**src/rtl/data_memory_initiator.sv**
```systemverilog
// data_memory_initiator
//   Master-side access controller for the DataMemory port. It accepts single
//   or burst load/store requests over a valid/ready handshake. For a store it
//   streams the write beats into memory. For a load it returns the words read
//   from memory as a pulsed, registered stream.
//
// Ports
//   clk, reset            rising-edge clock, asynchronous active-high reset
//   req_*                 request channel (valid/ready, direction, start, len-1)
//   wr_valid/ready/data   write-data beats for store bursts
//   rd_valid/data/last    read beats for load bursts (one-cycle pulses)
//   busy, done            status; done pulses once per completed burst
//   mem_write, mem_read,
//   endereco, valor_escrita,
//   valor_saida           DataMemory port (memory writes on clk edge)
module data_memory_initiator #(
    parameter int ADDR_WIDTH   = 6,
    parameter int DATA_WIDTH   = 8,
    parameter int LEN_WIDTH    = 3,
    parameter int READ_LATENCY = 1
) (
    input  logic                  clk,
    input  logic                  reset,
    input  logic                  req_valid,
    output logic                  req_ready,
    input  logic                  req_write,
    input  logic [ADDR_WIDTH-1:0] req_addr,
    input  logic [LEN_WIDTH-1:0]  req_len,
    input  logic                  wr_valid,
    output logic                  wr_ready,
    input  logic [DATA_WIDTH-1:0] wr_data,
    output logic                  rd_valid,
    output logic [DATA_WIDTH-1:0] rd_data,
    output logic                  rd_last,
    output logic                  busy,
    output logic                  done,
    output logic                  mem_write,
    output logic                  mem_read,
    output logic [ADDR_WIDTH-1:0] endereco,
    output logic [DATA_WIDTH-1:0] valor_escrita,
    input  logic [DATA_WIDTH-1:0] valor_saida
);

    localparam int LAT_W = (READ_LATENCY > 1) ? $clog2(READ_LATENCY) : 1;

    typedef enum logic [1:0] {IDLE, WRITE, READ, DONE} state_t;

    state_t                state, state_nxt;
    logic [ADDR_WIDTH-1:0] cur_addr;
    logic [LEN_WIDTH-1:0]  beats;
    logic [LAT_W-1:0]      lat_cnt;
    logic                  last_beat;
    logic                  lat_hit;

    assign last_beat = (beats == '0);
    assign lat_hit   = (lat_cnt == LAT_W'(READ_LATENCY - 1));

    always_ff @(posedge clk or posedge reset) begin
        if (reset) state <= IDLE;
        else       state <= state_nxt;
    end

    // The memory controls are decoded purely from state. Because of that, an
    // asynchronous reset drops them in the same cycle.
    always_comb begin
        state_nxt     = state;
        req_ready     = 1'b0;
        wr_ready      = 1'b0;
        mem_write     = 1'b0;
        mem_read      = 1'b0;
        endereco      = '0;
        valor_escrita = '0;
        busy          = 1'b1;
        done          = 1'b0;
        case (state)
            IDLE: begin
                req_ready = 1'b1;
                busy      = 1'b0;
                if (req_valid) state_nxt = req_write ? WRITE : READ;
            end
            WRITE: begin
                wr_ready      = 1'b1;
                mem_write     = wr_valid;
                endereco      = cur_addr;
                valor_escrita = wr_data;
                if (wr_valid && last_beat) state_nxt = DONE;
            end
            READ: begin
                mem_read = 1'b1;
                endereco = cur_addr;
                if (lat_hit && last_beat) state_nxt = DONE;
            end
            DONE: begin
                done      = 1'b1;
                state_nxt = IDLE;
            end
            default: state_nxt = IDLE;
        endcase
    end

    // Datapath registers. The direction of a burst is carried by the
    // WRITE/READ state itself, so it needs no separate flop.
    always_ff @(posedge clk or posedge reset) begin
        if (reset) begin
            cur_addr <= '0;
            beats    <= '0;
            lat_cnt  <= '0;
            rd_data  <= '0;
            rd_valid <= 1'b0;
            rd_last  <= 1'b0;
        end else begin
            rd_valid <= 1'b0;
            rd_last  <= 1'b0;
            case (state)
                IDLE: begin
                    lat_cnt <= '0;
                    if (req_valid) begin
                        cur_addr <= req_addr;
                        beats    <= req_len;
                    end
                end
                WRITE: begin
                    if (wr_valid) begin
                        cur_addr <= cur_addr + 1'b1;
                        if (!last_beat) beats <= beats - 1'b1;
                    end
                end
                READ: begin
                    if (lat_hit) begin
                        rd_data  <= valor_saida;
                        rd_valid <= 1'b1;
                        rd_last  <= last_beat;
                        cur_addr <= cur_addr + 1'b1;
                        lat_cnt  <= '0;
                        if (!last_beat) beats <= beats - 1'b1;
                    end else begin
                        lat_cnt <= lat_cnt + 1'b1;
                    end
                end
                default: ;
            endcase
        end
    end

endmodule

```
**config.mk**
```make
export PLATFORM = ihp-sg13g2
export DESIGN_NAME = data_memory_initiator
export DESIGN_NICKNAME = d
export VERILOG_FILES = /design/src/rtl/data_memory_initiator.sv
export SDC_FILE = /design/constraint.sdc
export NUM_CORES = 1
export LEC_CHECK = 0
export ABC_AREA = 1
export BUFFER_PORTS_ARGS = -buffer_cell sg13g2_buf_2
export CORE_AREA = 25 25 95 98
export CTS_BUF_LIST = sg13g2_buf_4
export CTS_CLUSTER_SIZE = 5
export DETAILED_ROUTE_END_ITERATION = 10
export DIE_AREA = 0 0 120 123
export PLACE_DENSITY = 0.86
export SLEW_MARGIN = 20
export SYNTH_ARGS = -nofsm -noshare
export SYNTH_HDL_FRONTEND = slang
export SYNTH_SLANG_ARGS = --single-unit
```
**constraint.sdc**
```tcl
create_clock -name clk -period 0.8 [get_ports clk]
set_input_delay 0.16 -clock clk [delete_from_list [all_inputs] [get_ports clk]]
set_output_delay 0.16 -clock clk [all_outputs]
set_load 0.005 [all_outputs]
```
== After elaboration in Yosys (flattened, before gate mapping) ==
Cells that the tools add are included.

* Register bits after elaboration: 22
* Latch bits: 0
* Bits in writable memories: 0
* Bits in read-only memories: 0
* Input bits: 30
* Output and inout bits: 30
* Word-level logic and storage cells: 57
* Memories: 0

* Add/subtract/negate cells: 3
* Multiply operators: 0
* Div/mod/pow operators: 0
* Magnitude comparators: 0
* Eq/ne operators: 8
* Shifts and indexed selects: 0
* Mux-type cells: 28
* Bitwise operators: 1
* Reduce and logical (&&, ||, !) cells: 10

{| class="wikitable"
|+ Operator list
! cell !! count
|-
| $mux 6 || 4
|-
| $pmux 6 s3 || 1
|-
| $mux 3 || 4
|-
| $mux 1 || 11
|-
| $ne 2x2->1 const B || 5
|-
| $pmux 3 s3 || 1
|-
| $mux 2 || 4
|-
| $mux 8 || 1
|-
| $pmux 2 s4 || 1
|-
| $add 6x1->6 const B || 1
|-
| $eq 2x2->1 const B || 2
|-
| $reduce_and 4->1 || 1
|-
| $logic_not 3->1 || 1
|-
| $reduce_and 3->1 || 1
|-
| $reduce_bool 3->1 || 1
|-
| $sub 3x1->3 const B || 1
|-
| $eq 2x1->1 const B || 1
|-
| $logic_and 1x1->1 || 2
|-
| $logic_not 2->1 || 1
|-
| $pmux 1 s2 || 1
|-
| $reduce_and 2->1 || 1
|-
| $reduce_bool 2->1 || 1
|-
| $reduce_or 2->1 || 1
|-
| $add 1x1->1 const B || 1
|-
| $not 1->1 || 1
|}

== Longest topological paths before layout ==
Gate-level depths: netlist (run 1).

* Depth after elaboration: 4
* Mapped depth: 8

== Worst setup path after synthesis (run 1) ==
No wires, ideal clock.

* Kind: reg2reg
* Start point: reg state[0]
* End point: reg beats[0]
* Library setup time: 0.117 ns
* Data arrival time: 0.746 ns
* Slack: -0.063 ns
* Cell stages (with the launch flop): 8
* Path buffers: 1
* Cell sequence: dfrbpq_1 > inv_2 > nor2_2 > nor2_2 > buf_8 > o21ai_1 > nand2_1 > nand2_1

* Longest elaborated chain between the ends: 3

{| class="wikitable"
|+ Ends and longest elaborated chain
! what !! line !! source
|-
| from (decl) || 48 || <nowiki>state_t state, state_nxt;</nowiki>
|-
| from (signal assigned) || 60 || <nowiki>else state <= state_nxt;</nowiki>
|-
| $eq 2x2->1 (tied with other cells) || 114 || <nowiki>case (state)</nowiki>
|-
| $ne 2x2->1 (no source line) / $reduce_bool 3->1 (equally long branches) || n/a ||
|-
| $reduce_and 4->1 (no source line) || n/a ||
|-
| to (signal assigned) || 119 || <nowiki>beats <= req_len;</nowiki>
|-
| to (signal assigned) || 125 || <nowiki>if (!last_beat) beats <= beats - 1'b1;</nowiki>
|-
| to (signal assigned) || 135 || <nowiki>if (!last_beat) beats <= beats - 1'b1;</nowiki>
|-
| to (decl) || 50 || <nowiki>logic [LEN_WIDTH-1:0] beats;</nowiki>
|}

Parallel ways exist; a longest one is shown, timed or not.
A chain may end at the register's enable or synchronous reset.

== Worst setup path in the final report (run 1) ==
* Start point: reg state[0]
* End point: out endereco[2]

* Longest elaborated chain between the ends: 3

{| class="wikitable"
|+ Ends and longest elaborated chain
! what !! line !! source
|-
| $eq 2x2->1 / $eq 2x1->1 (equally long branches) || 75 || <nowiki>case (state)</nowiki>
|-
| $reduce_or 2->1 (no source line) * || n/a ||
|-
| $mux 6 * || 75 ||
|-
| to (decl) || 39 || <nowiki>output logic [ADDR_WIDTH-1:0] endereco,</nowiki>
|}

Every way passes the cells marked *; elsewhere a longest branch is shown, timed or not.

==> results.toml, run 1 <==
[timing]
holdWs_ns = 0.155
fmax_ghz = 0.928
finalCriticalPeriod_ns = 1.08
setup_viol = 41
tightestPinTransition_ns = 0.176
final_max_slew_viol_count = 0
hold_violations = 0
period_share_pct = 135
fin_ws_ns = -0.277
rsz0062_at_grt = "true"
slew_headroom_pct = 93.0
skew_ns = 0.00530
fanout_violations = 0

[critical_path]
path_common_cell = "nor2_2"
startpoint = "state[0]"
reg2reg_slack_ns = -0.26
crit_end = "endereco[2]"
cp-start-kind = "flip-flop"
cp_slowest_cell = "dfrbpq_2"
crit_fanout = 6
r2r-end = "cur_addr[2]"
crit_path_end_kind = "primary output"
worst-path-stages = 7
worstPathRequired_ns = 0.64
crit_chain = "buf_4 -> nor2_2 -> nor2_2 -> buf_8 -> buf_16 -> nor2b_1 -> buf_2"
cp_slowest_stage_delay_ns = 0.21
crit_buf_inv = 4
worstPathArrival_ns = 0.92
r2r_cells = 9
regToRegStartpoint = "state[0]"
worstSetupPathType = "reg -> out"
crit_family = "buffers and inverters"

[power]
power_switching_mw = 2.34
p_leak_nw = 115
clock_power_share_pct = 7.2
powerDensity_nw_per_um2 = 2010
p_sw_share_pct = 34.0
p_comb_share_pct = 58.3
vdd_drop_max_uv = 17500
power_frac_seq_pct = 34.6
p_int_mw = 4.54

[global_route]
grt_pass1_vias = 1313
grt_max_degree = 8
use_metal4_pct = 0
grt_pass1_wl_um = 8740
antenna_found_initial = 0
grt-ovfl-total = 0
grt_use_total_pct = 5.44
grt_util_metal2_pct = 13.0
metal3_usage_pct = 9.07
busiest_layer = "Metal2"

[yosys]
synth_seq_cells = 21
yosysSeqAreaShare_pct = 49.3
yosysTopAreaCellShare_pct = 49.3
synth.top_cells.by_count = "31 x nand2_1, 21 x dfrbpq_1, 16 x nor2_1"
synthMuxAreaShare_pct = 6.96
synth_compound_area_share_pct = 8.09
syn_nets = 171
yosys.area.top_type = "dfrbpq_1"
yosys.area_share.simple_pct = 29.0
synth_comb_area_leader = "simple AND/OR/NAND/NOR gates"
ys_warn_count = 1
synthTopCellsByArea = "dfrbpq_1 49%, nand2_1 11%, mux2_1 7.0%, nor2b_1 5.7%, nor2_1 5.6%"
synth.most_common_cell = "nand2_1"
synth_xor_area_share_pct = 0.696
post_synth.cell_area_avg_um2 = 14.8
synth_area_um2 = 2080
syn_inst = 141
synth_cell_types = 19
ys.flop_type = "dfrbpq_1"

[finish]
finish.instance_area_um2 = 3410
area_growth_pct = 63.7
drive_gt1_share_pct = 49.4
nNetsFinal = 288
fillers = 206
diodes = 0

[drt]
vias = 1334
viasPerCell = 5.15
wl_um = 6530
firstDrtPassIters = 4
wl_per_cell_um = 25.2
ant_nets = 0
drc = 0
drt_iter0_drc = 89

[die]
die_h_um = 123
die_w_um = 120
start_util_pct = 44.3
ioPinCount = 60
die-area_um2 = 14800
row_count = 18
nWellTaps = 0
core_region_area_um2 = 4700

[run_status]
violations = "negative setup slack"
status = "finished with violations"

[clocking]
cts_sinks = 21
clock_path_buffers = 2
cts_inserted_buffers = 5
clock_tree.root_cell = "buf_4"
clk_pin_slew_ns = 0.05
clkLatencyLatePin_ns = 0.19
htree_levels = 2
cts_tree = "built"

[placement]
pre_cts_slack_ns = -0.114
place_congestion = 0.621
place_hpwl_um = 4620
dpl_cell_area_um2 = 2870
portBuffers = 59

[worst_hold_path]
worstHoldStart = "valor_saida[7]"
holdPathStages = 2
hold_class = "in -> reg"

[job]
drv_cap = 0
==> layout by cell type (no fill, tap or decap) <==
| master | synthesis | routed |
|---|---|---|
| nor2_2 | 3 | 10 |
| or2_1 | 1 | 1 |
| buf_16 | 0 | 1 |
| nand3_1 | 5 | 5 |
| nor2_1 | 16 | 9 |
| o21ai_1 | 7 | 7 |
| inv_1 | 14 | 14 |
| buf_2 | 1 | 72 |
| buf_4 | 0 | 6 |
| buf_1 | 0 | 28 |
| dfrbpq_2 | 0 | 2 |
| mux2_1 | 8 | 8 |
| nor2b_2 | 1 | 9 |
| nand2_1 | 31 | 22 |
| nor3_1 | 2 | 2 |
| inv_2 | 2 | 3 |
| nand2b_1 | 3 | 3 |
| nor2b_1 | 13 | 5 |
| inv_4 | 0 | 2 |
| a21oi_2 | 1 | 4 |
| nand2_2 | 0 | 9 |
| buf_8 | 1 | 10 |
| xor2_1 | 1 | 1 |
| dfrbpq_1 | 21 | 19 |
| a21oi_1 | 10 | 7 |
==> area by class of cell <==
class | instances | area [µm²] | share of cell area, %
repair buffers | 112 | 1150 | 33.8
multi-input cells | 102 | 1040 | 30.4
flip-flops and latches | 21 | 1030 | 30.2
inverters | 16 | 103 | 3.03
clock buffers | 5 | 72.6 | 2.13
clock inverters | 3 | 16.3 | 0.478
==> power groups by stage <==
stage               combinational, mW  sequential (mW)  clock [mW]
floorplan                        1.50             2.37           0
global placement                 2.68             2.36           0
detailed placement               2.76             2.39           0
CTS                              3.34             2.36       0.491
global route                     4.33             2.42       0.545
finish                           4.00             2.38       0.494
==> registers in the layout, summed over array words and instances, names as in the netlist <==
signal	cells
beats	3
cur_addr	6
rd_data	8
rd_last	1
rd_valid	1
state	2
==> stage by stage <==
stage	setup TNS, ns	util, %	total power, mW	std cells
2_1_floorplan	-0.294	-	3.87	141
3_3_place_gp	-1.75	61.1	5.05	231
3_5_place_dp	-2.54	61.1	5.14	231
4_1_cts	-5.83	67.8	6.20	251
5_1_grt	-10.78	72.6	7.30	259
6_report	-8.62	72.6	6.87	259
==> routing by layer <==
layer	wire length, µm	vias to the layer above
Metal1	-	702
Metal2	3540	587
Metal3	2810	43
Metal4	170	2
Metal5	2	-
==> worst register-to-register path: stages, from the launching register on <==
cell and delay [ns]:
dfrbpq_2 0.21, buf_1 0.09, buf_8 0.08, nor2_2 0.03
nand2b_1 0.06, nand2_2 0.07, nor2_2 0.14, buf_2 0.12
nand3_1 0.07, nor2b_1 0.08
==> cell families (layout without fill, tap and decap cells) <==
kind of cell,count (synthesis),in the layout
compound gates,18,18
flops,21,21
xor+xnor,1,1
mux,8,8
buf+inv,18,136
simple gates,75,75
==> what timing repair did <==
item | in CTS | in global routing
resized for setup | 30 | 31
hold buffers | 0 | 0
pin swaps | 9 | 8
setup buffers | 12 | 11
gates cloned | 0 | 0
setup endpoints to repair | 40 | 40
==> worst min-delay path by stage <==
| stage | endpoint | slack, ns |
|---|---|---|
| after floorplan | cur_addr[4] | 0.28 |
| after global placement | cur_addr[4] | 0.29 |
| after detailed placement | cur_addr[4] | 0.31 |
| after CTS | rd_data[3] | 0.16 |
| after global routing | rd_data[7] | 0.15 |
| final | rd_data[7] | 0.16 |
No activity file was read; power rests on OpenSTA's default activity.
==> run 2, diff against run 1 <==
--- a/config.mk
+++ b/config.mk
@@ -5,14 +5,14 @@
 export SDC_FILE = /design/constraint.sdc
 export NUM_CORES = 1
 export LEC_CHECK = 0
-export ABC_AREA = 1
+export ABC_AREA = 0
 export BUFFER_PORTS_ARGS = -buffer_cell sg13g2_buf_2
-export CORE_AREA = 25 25 95 98
+export CORE_AREA = 25 25 96 99
 export CTS_BUF_LIST = sg13g2_buf_4
 export CTS_CLUSTER_SIZE = 5
 export DETAILED_ROUTE_END_ITERATION = 10
-export DIE_AREA = 0 0 120 123
-export PLACE_DENSITY = 0.86
+export DIE_AREA = 0 0 121 124
+export PLACE_DENSITY = 0.85
 export SLEW_MARGIN = 20
 export SYNTH_ARGS = -nofsm -noshare
 export SYNTH_HDL_FRONTEND = slang
==> run 2 against run 1 <==
Effect of this change:
- synthesized cell count decreased by 9.9%
- the run still ends with negative setup slack unresolved
- clock-buffer cell count unchanged
- clock skew increased by 0.0029 ns
- flip-flop and latch count unchanged
- global-route usage decreased by 0.25 points
- power decreased by 11%
- design area decreased by 7.9%
- combinational power decreased by 19%
- sequential share of layout area increased by 2.6 points
- register-to-register slack improved by 0.07 ns
- via count decreased by 8.1%
==> results.toml, run 2 <==
[timing]
skew_ns = 0.00817
setup_viol = 39
finalSetupTns_ns = -5.88
fanout_violations = 0
fmax_ghz = 0.970
hold_violations = 0
slew_headroom_pct = 91.1
period_share_pct = 129
final_max_slew_viol_count = 0
finalCriticalPeriod_ns = 1.03
fin_ws_ns = -0.231
tightestPinTransition_ns = 0.222
rsz0062_at_grt = "true"

[yosys]
yosysTopAreaCellShare_pct = 48.8
synth_area_um2 = 2110
synth_seq_cells = 21
ys.flop_type = "dfrbpq_1"
post_synth.cell_area_avg_um2 = 16.6
yosys.area.top_type = "dfrbpq_1"
synth.top_cells.by_count = "21 x dfrbpq_1, 17 x and2_1, 15 x o21ai_1"
ys_warn_count = 1
synthTopCellsByArea = "dfrbpq_1 49%, and2_1 7.3%, mux2_1 6.9%, o21ai_1 6.4%, a21oi_1 3.4%"
syn_nets = 157
synth.most_common_cell = "dfrbpq_1"
yosysSeqAreaShare_pct = 48.8
synth_cell_types = 24
syn_inst = 127

[placement]
place_hpwl_um = 4500
portBuffers = 59
dpl_cell_area_um2 = 2780
place_congestion = 0.587
pre_cts_slack_ns = -0.102
dp_cells = 209

[critical_path]
reg2reg_slack_ns = -0.19
worstSetupPathType = "reg -> out"
cp-start-kind = "flip-flop"
worstPathRequired_ns = 0.64
crit_fanout = 5
regToRegStartpoint = "state[1]"
worstPathArrival_ns = 0.87
r2r_cells = 7
crit_path_end_kind = "primary output"
r2r-end = "beats[1]"

[clocking]
cts_inserted_buffers = 5
clock_path_buffers = 2
clock_tree.root_cell = "buf_4"
cts_tree = "built"
cts_sinks = 21
clk_pin_slew_ns = 0.04
clkLatencyLatePin_ns = 0.19
htree_levels = 2
hold_buffers = 0

[run_status]
violations = "negative setup slack"
status = "finished with violations"

[worst_hold_path]
hold_class = "in -> reg"
holdPathStages = 3
worstHoldStart = "req_len[2]"
holdPathEnd = "beats[2]"

[finish]
fillers = 266
final_common_cell = "buf_2"
top_register = "rd_data"
finish.instance_area_um2 = 3140
nNetsFinal = 266
final_cell_mix = "69 x buf_2, 32 x buf_1, 19 x dfrbpq_1, 17 x and2_1, 15 x o21ai_1"
area_growth_pct = 49.0
top_regs = "rd_data: 8 flops, cur_addr: 6 flops, beats: 3 flops"
layout.cells.non_filler = 237
fin_util_pct = 62.0
largest_register_ffs = 8
drive_gt1_share_pct = 40.5
diodes = 0

[power]
p_leak_nw = 144
vdd_drop_max_uv = 13300
powerDensity_nw_per_um2 = 1940

[die]
start_util_pct = 41.6
row_count = 19
die_w_um = 121
ioPinCount = 60
die_h_um = 124
core_region_area_um2 = 5070
die-area_um2 = 15000
nWellTaps = 0

[global_route]
grt_pass1_vias = 1237
grt_max_degree = 9
grt_pass1_wl_um = 8340
antenna_found_initial = 0
grt-ovfl-total = 0
grt_use_total_pct = 5.18

[drt]
ant_nets = 0
viasPerCell = 5.17
wl_um = 5720
drt_iter0_drc = 56
firstDrtPassIters = 4
vias = 1226
drc = 0
wl_per_cell_um = 24.1

[job]
drv_cap = 0
[run 2: cell count changes after synthesis, moves of 2 or more]
cell,before,now
buf_2,1,4
a22oi_1,0,5
nand2_1,31,8
nor2b_1,13,3
inv_1,14,8
a21oi_1,10,8
o21ai_1,7,15
nor2_1,16,6
nor2_2,3,0
inv_2,2,0
and2_1,0,17
[run 2: cell families after synthesis]
family / Yosys count / synth area share [%]
DFF: 21 / 48.8
AOI/OAI and AO/OA: 28 / 12.5
and+or+nand+nor: 52 / 21.7
xor gates and xnor gates: 2 / 1.38
muxes: 8 / 6.88
buffers and inverters: 16 / 8.86
[run 2: layer usage]
layer,part of all wire (%),wire length [µm],vias to the layer above,track usage [%]
Metal1,-,-,663,-
Metal2,54,3090,526,12.7
Metal4,2.7,154,4,0
Metal5,0.59,34,-,0
Metal3,43,2440,33,8.40
[run 2: power by group]
part	internal, mW	switching [mW]	total, mW
Combinational	1.79	1.46	3.25
Clock	0.242	0.239	0.481
Sequential	2.15	0.206	2.36
Total	4.19	1.90	6.09
[run 2: worst max-delay path, stage by stage (launching register included)]
cell and delay (ns):
dfrbpq_2 0.21, xor2_1 0.17, buf_2 0.12, and2_1 0.09, buf_2 0.09
[run 2: through the flow]
| stage | total power, mW | hold WS (ns) |
|---|---|---|
| finish | 6.09 | 0.135 |
| global route | 6.49 | 0.137 |
| CTS | 5.91 | 0.126 |
| detailed placement | 4.93 | 0.305 |
| global placement | 4.87 | 0.303 |
| floorplan | 3.95 | 0.257 |
[run 2: what timing repair did]
item,4_1_cts,5_1_grt
pin swaps,11,3
endpoints found under the setup margin,39,41
setup buffers,16,4
resized for setup,16,8
[run 2: cell type report]
| cell class | instances | area, µm² | share of cell area [%] |
|---|---|---|---|
| clock buffers | 5 | 72.6 | 2.31 |
| multi-input cells | 90 | 931 | 29.6 |
| inverters | 8 | 49.0 | 1.56 |
| repair buffers | 110 | 1040 | 33.2 |
| flip-flops and latches | 21 | 1030 | 32.8 |
| clock inverters | 3 | 16.3 | 0.519 |
[run 2: worst max path at each step]
| stage | cells past startpoint | slack, ns | end | from |
|---|---|---|---|---|
| CTS | 4 | -0.21 | endereco[5] | state[0] |
| global placement | 4 | -0.07 | valor_escrita[0] | state[0] |
| global route | 4 | -0.30 | endereco[5] | state[1] |
| detailed placement | 5 | -0.10 | beats[1] | state[0] |
| finish | 4 | -0.23 | endereco[5] | state[0] |
| floorplan | 6 | -0.06 | beats[1] | state[1] |
==> run 3, diff against run 2 <==
--- a/config.mk
+++ b/config.mk
@@ -13,6 +13,7 @@
 export DETAILED_ROUTE_END_ITERATION = 10
 export DIE_AREA = 0 0 121 124
 export PLACE_DENSITY = 0.85
+export REMOVE_ABC_BUFFERS = 1
 export SLEW_MARGIN = 20
 export SYNTH_ARGS = -nofsm -noshare
 export SYNTH_HDL_FRONTEND = slang
==> run 3 against run 2 <==
Effect of this change:
- combinational power down 2%
- the flow still finishes with violations (negative setup slack)
- wire length up 2.5%
- critical path depth up 1
- critical endpoint is now mem_write
- sequential share of layout area up 0.40 points
- final cell count unchanged
==> results.toml, run 3 (same netlist as run 2, synthesis figures left out) <==
[critical_path]
cp_slowest_stage_delay_ns = 0.22
crit_path_end_kind = "primary output"
reg2reg_slack_ns = -0.18
r2r-end = "rd_data[7]"
worstSetupPathType = "reg -> out"
regToRegStartpoint = "state[0]"
worstPathArrival_ns = 0.86
crit_fanout = 5
crit_chain = "buf_8 -> nor2b_2 -> buf_2 -> and2_1 -> buf_2"
r2r_cells = 5
cp-start-kind = "flip-flop"
worstPathRequired_ns = 0.64
path_common_cell = "buf_2"
cp_slowest_cell = "dfrbpq_2"

[worst_hold_path]
worstHoldStart = "req_len[2]"
hold_class = "in -> reg"
holdPathEnd = "beats[2]"
holdPathStages = 3

[finish]
final_common_cell = "buf_2"
drive_gt1_share_pct = 40.1
nNetsFinal = 266
largest_register_ffs = 8
fin_util_pct = 61.3
fillers = 279
area_growth_pct = 47.2
top_register = "rd_data"
diodes = 0
final_cell_mix = "74 x buf_2, 31 x buf_1, 19 x dfrbpq_1, 17 x and2_1, 15 x o21ai_1"
top_regs = "rd_data: 8 flops, cur_addr: 6 flops, beats: 3 flops"

[timing]
rsz0062_at_grt = "true"
skew_ns = 0.00653
slew_headroom_pct = 90.3
tightestPinTransition_ns = 0.243
finalCriticalPeriod_ns = 1.02
fin_ws_ns = -0.217
final_max_slew_viol_count = 0
hold_violations = 0
fanout_violations = 0
fmax_ghz = 0.983
setup_viol = 39
period_share_pct = 127

[placement]
place_hpwl_um = 4570
place_congestion = 0.595
portBuffers = 59
pre_cts_slack_ns = -0.172

[drt]
vias = 1276
metal4WireLength_um = 216
viasPerCell = 5.38
highest_layer = "Metal4"
dr_wl_metal3_um = 2930
ant_nets = 0
drc = 0
wl_metal2_um = 2720
wl_um = 5870
drt_iter0_drc = 65
wl_per_cell_um = 24.8
firstDrtPassIters = 4

[die]
die_w_um = 121
core_region_area_um2 = 5070
nWellTaps = 0
die-area_um2 = 15000
ioPinCount = 60
die_h_um = 124
row_count = 19
start_util_pct = 41.6

[clocking]
clkLatencyLatePin_ns = 0.19
clock_tree.root_cell = "buf_4"
cts_inserted_buffers = 5
cts_tree = "built"
cts_sinks = 21
clk_pin_slew_ns = 0.05
hold_buffers = 0
clock_path_buffers = 2
htree_levels = 2

[power]
power.total_mw = 6.05
vdd_drop_max_uv = 36800
p_leak_nw = 143
powerDensity_nw_per_um2 = 1950

[global_route]
grt-ovfl-total = 0
antenna_found_initial = 0
grt_pass1_vias = 1333
grt_max_degree = 9
grt_pass1_wl_um = 9030
grt_use_total_pct = 5.46

[run_status]
status = "finished with violations"
violations = "negative setup slack"

[job]
drv_cap = 0
## run 3: metrics by stage
stage                     cells  TNS, ns  cell area, µm²  hold WS, ns
after global placement      210    -2.98            2780        0.303
after global routing        237    -8.54            3110        0.138
after CTS                   236    -5.98            3090        0.139
after floorplan             119    -6.16            1970        0.257
after detailed placement    210    -3.68            2780        0.309
final                       237    -6.02            3110        0.140
## run 3: how the worst max path moves through the flow
| stage | from | endpoint | slack (ns) | cells after the start |
|---|---|---|---|---|
| after global placement | state[0] | valor_escrita[6] | -0.14 | 4 |
| after global routing | state[1] | mem_write | -0.27 | 5 |
| final | state[1] | mem_write | -0.22 | 5 |
| after detailed placement | state[0] | valor_escrita[0] | -0.17 | 4 |
| after CTS | state[1] | endereco[0] | -0.21 | 4 |
| after floorplan | state[0] | beats[1] | -0.34 | 4 |
## run 3: metal layers
layer	up-vias	global-route usage (%)
Metal2	568	12.6
Metal5	-	0
Metal3	40	9.52
Metal1	668	-
Metal4	0	0
## run 3: cell type report
cell class              instances  area [µm²]  area share (%)
clock buffers                   5        72.6            2.34
inverters                       8        45.4            1.46
clock inverters                 3        16.3           0.526
flip-flops and latches         21        1030            33.2
repair buffers                110        1010            32.7
multi-input cells              90         925            29.8
## run 3: where the power goes
| part | total, mW | internal [mW] | switching, mW |
|---|---|---|---|
| logic | 3.19 | 1.76 | 1.43 |
| clock network | 0.484 | 0.242 | 0.242 |
| registers | 2.38 | 2.15 | 0.229 |
## run 3: what timing repair did
action / in CTS / in global routing
resized for setup: 19 / 5
setup buffers: 18 / 3
pin swaps: 27 / 3
hold endpoints to repair: 0 / 0
setup endpoints to repair: 39 / 40
## run 3: critical path, delay by kind of cell (launching register included)
family / cells / cell delay (ns)
buffers and inverters: 3 / 0.28
AND/OR/NAND/NOR: 2 / 0.17
flip-flops: 1 / 0.22
